`config.mk`:
```
export PLATFORM = asap7
export DESIGN_NAME = fib_seq_gen
export DESIGN_NICKNAME = d
export VERILOG_FILES = /design/src/rtl/fib_seq_gen.sv
export SDC_FILE = /design/constraint.sdc
export NUM_CORES = 1
export LEC_CHECK = 0
export BUFFER_PORTS_ARGS = -buffer_cell BUFx2_ASAP7_75t_R
export CAP_MARGIN = 15
export CELL_PAD_IN_SITES_DETAIL_PLACEMENT = 0
export CELL_PAD_IN_SITES_GLOBAL_PLACEMENT = 1
export CORE_MARGIN = 1
export CORE_UTILIZATION = 46
export CORNER = WC
export DETAILED_ROUTE_END_ITERATION = 6
export HOLD_SLACK_MARGIN = 3.0
export PLACE_DENSITY = 0.81
export SLEW_MARGIN = 5
export SYNTH_ARGS = -nofsm -noshare
export SYNTH_HDL_FRONTEND = slang
export SYNTH_SLANG_ARGS = --single-unit
export TNS_END_PERCENT = 10
```
`constraint.sdc`:
```
# times in ps, capacitances in fF
create_clock -name clk -period 560 [get_ports clk]
set_input_delay 28 -clock clk [delete_from_list [all_inputs] [get_ports clk]]
set_output_delay 28 -clock clk [all_outputs]
set_load 10 [all_outputs]
```
`src/rtl/fib_seq_gen.sv`:
```
// fib_seq_gen: Fibonacci-class sequence generator with valid/ready output.
// A run starts from two latched seeds and emits num_terms terms of
// f(n) = f(n-1) + f(n-2). Each register carries a carry tag, so every term
// after an unsigned overflow is marked. In wrap mode the tagged terms are
// still emitted, modulo 2^WIDTH. In stop mode the run ends before a tagged
// term is presented.
module fib_seq_gen #(
  parameter int WIDTH = 6,
  parameter int CNT_W = 8
) (
  input  logic             clk,
  input  logic             rst,
  input  logic             start,
  input  logic             mode,
  input  logic [WIDTH-1:0] seed0,
  input  logic [WIDTH-1:0] seed1,
  input  logic [CNT_W-1:0] num_terms,
  output logic [WIDTH-1:0] out_data,
  output logic             out_valid,
  input  logic             out_ready,
  output logic             busy,
  output logic             done,
  output logic             ovf
);

  typedef enum logic [1:0] {
    IDLE = 2'd0,
    RUN  = 2'd1,
    DONE = 2'd2
  } state_t;

  state_t state, state_next;

  logic [WIDTH-1:0] r0, r1;
  logic             c0, c1;
  logic [CNT_W-1:0] idx;
  logic [CNT_W-1:0] num_q;
  logic             mode_q;
  logic             ovf_q;

  logic             accept;
  logic             xfer;
  logic             last_term;
  logic             stop_hit;
  logic [WIDTH:0]   sum;
  logic [CNT_W-1:0] idx_inc;

  // The outputs are decoded straight from registers, so out_ready has no path to them.
  assign out_data  = r0;
  assign out_valid = (state == RUN);
  assign busy      = (state == RUN);
  assign done      = (state == DONE);
  assign ovf       = ovf_q;

  // State register.
  always_ff @(posedge clk or negedge rst) begin
    if (!rst) begin
      state <= IDLE;
    end else begin
      state <= state_next;
    end
  end

  // This block computes the next state, the run-control strobes and the next-term sum.
  always_comb begin
    state_next = state;
    accept     = 1'b0;
    xfer       = 1'b0;
    stop_hit   = 1'b0;
    sum        = {1'b0, r0} + {1'b0, r1};
    idx_inc    = idx + 1'b1;
    last_term  = (idx_inc == num_q);
    case (state)
      IDLE: begin
        if (start) begin
          accept     = 1'b1;
          state_next = (num_terms == '0) ? DONE : RUN;
        end
      end
      RUN: begin
        if (out_ready) begin
          xfer = 1'b1;
          if (last_term) begin
            state_next = DONE;
          end else if (c1 && mode_q) begin
            // The term that would be presented next is tagged, and stop mode
            // ends the run before that term is shown.
            stop_hit   = 1'b1;
            state_next = DONE;
          end
        end
      end
      DONE: begin
        state_next = IDLE;
      end
      default: begin
        state_next = IDLE;
      end
    endcase
  end

  // The datapath loads seeds on an accepted start and advances one term per transfer.
  always_ff @(posedge clk or negedge rst) begin
    if (!rst) begin
      r0     <= '0;
      r1     <= '0;
      c0     <= 1'b0;
      c1     <= 1'b0;
      idx    <= '0;
      num_q  <= '0;
      mode_q <= 1'b0;
      ovf_q  <= 1'b0;
    end else if (accept) begin
      r0     <= seed0;
      r1     <= seed1;
      c0     <= 1'b0;
      c1     <= 1'b0;
      idx    <= '0;
      num_q  <= num_terms;
      mode_q <= mode;
      ovf_q  <= 1'b0;
    end else if (xfer) begin
      r0  <= r1;
      c0  <= c1;
      r1  <= sum[WIDTH-1:0];
      c1  <= sum[WIDTH] | c0 | c1;
      idx <= idx_inc;
      // Wrap mode sets the flag when a tagged term is accepted.
      // Stop mode sets it when the run is cut short.
      if (stop_hit || (!mode_q && c0)) begin
        ovf_q <= 1'b1;
      end
    end
  end

endmodule

```
==> results of run 1 <==
## cell usage in the layout (no fill, tap or decap), types with 3 or more instances in the layout
cell type and count:
DFFASRHQNx1 34, AO32x1 10, OAI21x1 11, NOR2x1 19, OA21x2 6, FAx1 4
NAND2x1 3, AND3x1 6, AO21x1 27, INVx1 28, XNOR2x2 7, AO221x1 4
BUFx2 76, OR3x1 6, XOR2x2 3, TIEHIx1 34
## power by group through the flow
stage	Sequential, mW	Combinational, mW	Clock, mW
after floorplan	0.113	0.194	0
after global placement	0.116	0.207	0
after detailed placement	0.117	0.208	0
after CTS	0.115	0.211	0.0332
after global routing	0.117	0.220	0.0345
final	0.115	0.211	0.0323
## path summary, 6_finish.rpt
check	from	end	slack, ps	cells after the start
worst max-delay path	r1[0]	r1[5]	44	11
worst min-delay path	rst	r1[2]	7	2
worst max register to register	r1[0]	r1[5]	44	11
worst min register to register	r1[0]	r1[0]	92	1
max in group asynchronous	rst	num_q[2]	495	2
min in group clk	seed1[3]	r1[3]	7	3
## worst max-delay path, stage by stage (launching register included)
cell	delay, ps
DFFASRHQNx1	111
NOR2x1	35
FAx1	35
INVx1	28
FAx1	34
INVx1	27
FAx1	33
INVx1	28
FAx1	51
XOR2x2	51
AO32x1	36
AO21x1	26
## state kept, by name (all words and copies together), names as in the netlist
signal    flops
c0            1
c1            1
idx           8
mode_q        1
num_q         8
out_data      6
ovf           1
r1            6
state         2
## cells by family after synthesis
family | after synthesis | share of synthesized area
xor+xnor | 10 | 0.0552
flops | 34 | 0.444
other cells | 1 | 0.00151
simple gates | 44 | 0.138
fa+ha+maj | 6 | 0.0372
buf+inv | 44 | 0.0914
compound gates | 63 | 0.233
## layer usage
layer | global-route usage | vias to the layer above | part of all wire
M6 | 0 | 0 | 0
M1 | - | 837 | -
M7 | 0 | - | 0
M3 | 0.140 | 111 | 0.48
M4 | 0.0232 | 32 | 0.092
M5 | 0.0250 | 0 | 0.046
M2 | 0.165 | 1168 | 0.38
## stage by stage
stage                     worst slack (ps)  instances  total power [mW]  utilization  hold WS (ps)
after global placement                50.9        317             0.323        0.545          66.3
after floorplan                       33.8        235             0.307            -        -0.248
after detailed placement              43.4        317             0.324        0.545          66.9
after CTS                             41.1        356             0.359        0.593          3.59
after global routing                  16.7        358             0.372        0.595          3.98
final                                 44.1        358             0.358        0.595          6.96
## final cells by class
class,instances,area share
clock buffer,6,0.0147
clock inverter,2,0.00397
inverter,29,0.0349
multi-input combinational,123,0.366
sequential,34,0.351
tap,58,0.0460
tie,34,0.0405
timing repair buffer,72,0.143
## repair_timing
| action | in CTS | in global routing |
|---|---|---|
| hold endpoints to repair | 55 | 2 |
| setup endpoints to repair | 0 | 0 |
| hold buffers | 31 | 2 |
==> results.toml, run 1 <==
[sta]
slew-limit-headroom = 0.274
hold_viol = 0
period_needed_ps = 516
setup_violations = 0
rsz0062_at_grt = "false"
min_period_over_period = 0.921
fin_setup_tns_ps = 0
tightest_slew_ps = 232
drv_slew = 0
fin_skew_ps = 8.98
fmax_mhz = 1940

[yosys]
post-synth-top-area-cell = "DFFASRHQNx1"
synthesis.area_um2 = 29.0
synth_cells = 202
synth_top_area_frac = 0.444
synth_warnings = 1
ys_seq_area_frac = 0.444
syn_area_per_cell_um2 = 0.144
synth-seq-cells = 34
synth_area_leaders = "DFFASRHQNx1, AO21x1, NOR2x1, OAI21x1, INVx1"
synth_commonest_cells = "DFFASRHQNx1, INVx1, AO21x1"
synthFlopType = "DFFASRHQNx1"
yosysMostFrequentCell = "DFFASRHQNx1"
async_flop_share = 1.00
ys_types = 29

[die]
die-height_um = 9.94
die-area_um2 = 98.9
ios = 35
core_um2 = 61.7
start_util = 0.470
rows = 29
die_x_um = 9.94

[placement]
gp_congestion = 0.526
dp_hpwl_um = 394
place_area_um2 = 33.7
portBuffers = 34

[power]
p_switching_mw = 0.160
combPwrFrac = 0.590
p_int_mw = 0.198
leakagePower_nw = 317
power.share.sequential = 0.320
switching_share = 0.445
pwr-share-clk = 0.090
irDropWorstVdd_mv = 1.75
cellPowerDensity_mw_per_mm2 = 9750

[cts]
cts_tree = "done"
clock_latency_ps = 78
clkSinkCount = 34
cts_setup_buffers = 0
clk_path_buf_depth = 2
clock-root-buffer = "BUFx2"
cts-htree-levels = 2
path_clk_slew_ps = 53
ctsResizeCount = 0
cts_buffers = 5

[outcome]
status = "completed"

[route]
drcViolationCount = 0
wl_m2_um = 209
vias_per_cell = 6.00
num_vias = 2148
wl_per_cell_um = 1.52
drt_iter0_markers = 36
firstDrtPassIters = 3
routed_wl_um = 545
m4RoutedLength_um = 50
wl_m3_um = 260
ant_nets = 0

[critical_path]
crit_arrival_ps = 574
cp-start-kind = "flip-flop"
path_class = "flip-flop to flip-flop"
cp.required_ps = 618
cp_max_fo = 3
endpoint_kind = "flip-flop"

[grt]
grt_max_degree = 35
grtUsageTotal = 0.0721
grt_pass1_wl_um = 904
grt_pass1_vias = 2064
gr-total-overflow = 0

[cells_and_area]
fillers = 334
multiInputGateArea_um2 = 13.4
final_design_area_no_fill_um2 = 36.7
nets = 328
area_growth_pct = 26.6
drive_gt1_frac = 0.350
diodes = 0
area.sequential_um2 = 12.9

[min_path]
hp-class = "input pin to asynchronous set/reset pin"

[job]
max_cap_viol_count = 0
Power figures use the tool's default switching activity.
==> run 2: changes to the inputs <==
Settings changed: RECOVER_POWER set to 50.
==> results.toml, run 2 (synthesized netlist as in run 1, its figures left out) <==
[outcome]
status = "completed"

[critical_path]
r2r_start = "r1[0]"
reg2reg_depth = 11
worst-path-buf-inv = 3
rr_endpoint = "r1[5]"
cpMaxStageDelayCell = "DFFASRHQNx1"
r2r_slack_ps = 44
slowest_delay_ps = 111
path_class = "flip-flop to flip-flop"
cp.required_ps = 618
path_cells = "NOR2x1, FAx1, INVx1, FAx1, INVx1, FAx1, INVx1, FAx1, XOR2x2, AO32x1, AO21x1"
cpLargestDelayFamily = "adder cells"
crit_top_cell = "FAx1"
crit_arrival_ps = 574
endpoint_kind = "flip-flop"
cp_max_fo = 3
cp-start-kind = "flip-flop"

[die]
die-area_um2 = 98.9
core_um2 = 61.7
ios = 35
start_util = 0.470
die-height_um = 9.94
die_x_um = 9.94
rows = 29

[grt]
grt_pass1_wl_um = 904
grt_busiest_layer = "M2"
use_m4 = 0.0232
grtUsageTotal = 0.0721
gr-usage-m2 = 0.165
use_m3 = 0.140
grt_pass1_vias = 2064
grt_max_degree = 35
gr-total-overflow = 0

[placement]
gp_congestion = 0.526
dpl.cell_count = 317
portBuffers = 34
dp_hpwl_um = 394
place_area_um2 = 33.7

[sta]
hold_viol = 0
fmax_mhz = 1940
setup_violations = 0
min_period_over_period = 0.921
fin_skew_ps = 8.98
drv_slew = 0
rsz0062_at_grt = "false"
tightest_slew_ps = 232
fin_setup_tns_ps = 0
slew-limit-headroom = 0.274
period_needed_ps = 516

[route]
drcViolationCount = 0
routed_wl_um = 545
vias_per_cell = 6.00
firstDrtPassIters = 3
drt_iter0_markers = 36
num_vias = 2148
ant_nets = 0
wl_per_cell_um = 1.52

[cells_and_area]
final_design_area_no_fill_um2 = 36.7
layout.cells.most_common = "BUFx2"
utilization = 0.595
diodes = 0
layoutNonFillerInstCount = 358
nets = 328
drive_gt1_frac = 0.347
area_growth_pct = 26.5
reg_top3 = "idx (8), num_q (8)"
final_cell_mix = "BUFx2, DFFASRHQNx1, TIEHIx1"

[cts]
clk_path_buf_depth = 2
cts_buffers = 5
path_clk_slew_ps = 53
clock-root-buffer = "BUFx2"
cts_tree = "done"
cts-htree-levels = 2
clkSinkCount = 34
clock_latency_ps = 78

[power]
leakagePower_nw = 317
fin_total_pwr_mw = 0.358
irDropWorstVdd_mv = 1.75
cellPowerDensity_mw_per_mm2 = 9750

[job]
max_cap_viol_count = 0

[min_path]
hp-class = "input pin to asynchronous set/reset pin"
==> run 2: cell count changes in the layout (fill, tap and decap cells not counted) <==
cell   delta
INVx2     -1
INVx1     +1
==> run 2: worst max path at each step <==
stage           startpoint     to  slack, ps  depth (start not counted)
2_1_floorplan  out_data[1]  r1[5]         34                         11
3_3_place_gp         r1[0]  r1[5]         51                         11
3_5_place_dp         r1[0]  r1[5]         43                         11
4_1_cts              r1[0]  r1[5]         41                         11
5_1_grt              r1[0]  r1[5]         17                         11
6_report             r1[0]  r1[5]         44                         11
==> run 2: stage by stage <==
| stage | hold WS [ps] | worst slack (ps) |
|---|---|---|
| final | 6.96 | 44.1 |
| after global routing | 3.98 | 16.7 |
| after CTS | 3.59 | 41.1 |
| after detailed placement | 66.9 | 43.4 |
| after global placement | 66.3 | 50.9 |
| after floorplan | -0.248 | 33.8 |
==> run 2: cell type report <==
type	instances	area, um^2
clock inverters	2	0.146
multi-input cells	123	13.4
flip-flops and latches	34	12.9
tie cells	34	1.49
clock buffers	6	0.539
well taps	58	1.69
inverters	29	1.27
fillers	335	25.0
repair buffers	72	5.26
==> run 2: layer usage <==
layer  wire [um]  part of all wire
M7             0                 0
M6             0                 0
M5            25             0.046
M4            50             0.092
M3           260              0.48
M2           209              0.38
==> run 2: repair_timing <==
| item | in CTS | in global routing |
|---|---|---|
| setup buffers | 0 | 0 |
| hold endpoints to repair | 55 | 2 |
| hold buffers | 31 | 2 |
| gates resized for setup | 0 | 0 |
==> run 2: report_power, final <==
group          internal, mW  total, mW  switching [mW]
sequential           0.0916      0.115          0.0229
clock                0.0130     0.0323          0.0193
combinational        0.0937      0.211           0.117
==> run 3: changes to the inputs <==
Settings changed: PLACE_DENSITY 0.81 to unset, PLACE_DENSITY_LB_ADDON set to 0.1.
==> results.toml, run 3 (synthesized netlist as in run 1, its figures left out) <==
[cells_and_area]
area_growth_pct = 26.1
utilization = 0.593
diodes = 0
drive_gt1_frac = 0.347
fillers = 343
reg_top3 = "idx (8), num_q (8)"
layout.cells.most_common = "BUFx2"
nets = 329
final_cell_mix = "BUFx2, DFFASRHQNx1, TIEHIx1"

[cts]
clk_path_buf_depth = 2
clock-root-buffer = "BUFx2"
cts_tree = "done"
cts_buffers = 5
path_clk_slew_ps = 45
cts-htree-levels = 2
clock_latency_ps = 75
clkSinkCount = 34

[sta]
fin_setup_tns_ps = 0
hold_slack_ps = 10.5
rsz0062_at_grt = "false"
hold_viol = 0
fmax_mhz = 1900
slew-limit-headroom = 0.258
tightest_slew_ps = 237
drv_slew = 0
min_period_over_period = 0.939
fin_skew_ps = 6.42
period_needed_ps = 526
setup_violations = 0
layout_setup_ws_ps = 33.9

[route]
ant_nets = 0
firstDrtPassIters = 3
drt_iter0_markers = 53
num_vias = 2235
routed_wl_um = 584
vias_per_cell = 6.24
wl_per_cell_um = 1.63
drcViolationCount = 0

[grt]
grtUsageTotal = 0.0760
grt_pass1_vias = 2084
gr-total-overflow = 0
grt_pass1_wl_um = 951
grt_max_degree = 35

[critical_path]
cp-start-kind = "flip-flop"
path_cells = "NOR2x1, FAx1, INVx1, FAx1, INVx1, FAx1, INVx1, FAx1, XOR2x2, AO32x1, AO21x1"
cp.required_ps = 608
endpoint_kind = "flip-flop"
crit_arrival_ps = 574
cp_max_fo = 3
cpMaxStageDelayCell = "DFFASRHQNx1"
cpLargestDelayFamily = "adder cells"
path_class = "flip-flop to flip-flop"
crit_top_cell = "FAx1"
worst-path-buf-inv = 3
slowest_delay_ps = 106

[power]
leakagePower_nw = 314
switching_share = 0.449
p_switching_mw = 0.160
p_int_mw = 0.196
power.share.sequential = 0.321
fin_total_pwr_mw = 0.356
pwr-share-clk = 0.077
combPwrFrac = 0.602
cellPowerDensity_mw_per_mm2 = 9730
irDropWorstVdd_mv = 2.01

[die]
start_util = 0.470
die-area_um2 = 98.9
die_x_um = 9.94
ios = 35
rows = 29
die-height_um = 9.94
core_um2 = 61.7

[outcome]
status = "completed"

[placement]
gp_congestion = 0.530
portBuffers = 34
dp_hpwl_um = 402
pre_cts_ws_ps = 30.0

[min_path]
hp-class = "input pin to asynchronous set/reset pin"

[job]
max_cap_viol_count = 0
run 3: cell types whose count changed in the layout (fill, tap and decap cells not counted):
cell,delta
BUFx3,-1
INVx3,-2
BUFx2,+4
BUFx8,-1
run 3: path summary, 6_finish.rpt:
kind                             start  depth (start not counted)  slack, ps           to
setup / recovery           out_data[0]                         11         34        r1[5]
hold / removal                     rst                          2         10  out_data[2]
setup reg to reg           out_data[0]                         11         34        r1[5]
hold reg to reg                     c0                          1         93           c0
max in group asynchronous          rst                          2        489     num_q[6]
min in group clk              seed1[4]                          3         11        r1[4]
run 3: cell type report:
class                           count  area, um^2  area share
Inverter                           29        1.27      0.0346
Timing Repair Buffer               73        5.32       0.145
Multi-Input combinational cell    123        13.4       0.367
Clock buffer                        7       0.510      0.0139
Tie cell                           34        1.49      0.0406
Tap cell                           58        1.69      0.0462
Sequential cell                    34        12.9       0.352
run 3: worst reg2reg max path: stages, from the launching register on:
cell and delay (ps):
DFFASRHQNx1 106, NOR2x1 30, FAx1 36, INVx1 27
FAx1 37, INVx1 28, FAx1 36, INVx1 30
FAx1 54, XOR2x2 53, AO32x1 37, AO21x1 27
run 3: repair_timing:
action,in CTS,in global routing
endpoints found under the hold margin,55,5
hold buffers,27,5
resized for setup,0,0
endpoints found under the setup margin,0,1
setup buffers,0,1
run 3: power by group through the flow:
stage / Clock (mW) / Sequential, mW / Combinational [mW]
finish: 0.0274 / 0.114 / 0.214
detailed placement: 0 / 0.117 / 0.209
floorplan: 0 / 0.113 / 0.194
global placement: 0 / 0.116 / 0.208
CTS: 0.0281 / 0.115 / 0.212
global route: 0.0300 / 0.116 / 0.225
run 3: routing by layer:
metal  GRT usage  part of all wire  wire length (um)
M3         0.144              0.47               274
M5        0.0229             0.034                20
M4        0.0240             0.089                52
M7             0                 0                 0
M2         0.182              0.40               236
M6             0                 0                 0
run 3: metrics by stage:
stage / cell area (um^2) / cells
5_1_grt: 36.6 / 358
3_3_place_gp: 33.7 / 318
2_1_floorplan: 30.5 / 235
6_report: 36.6 / 358
4_1_cts: 36.2 / 352
3_5_place_dp: 33.7 / 318
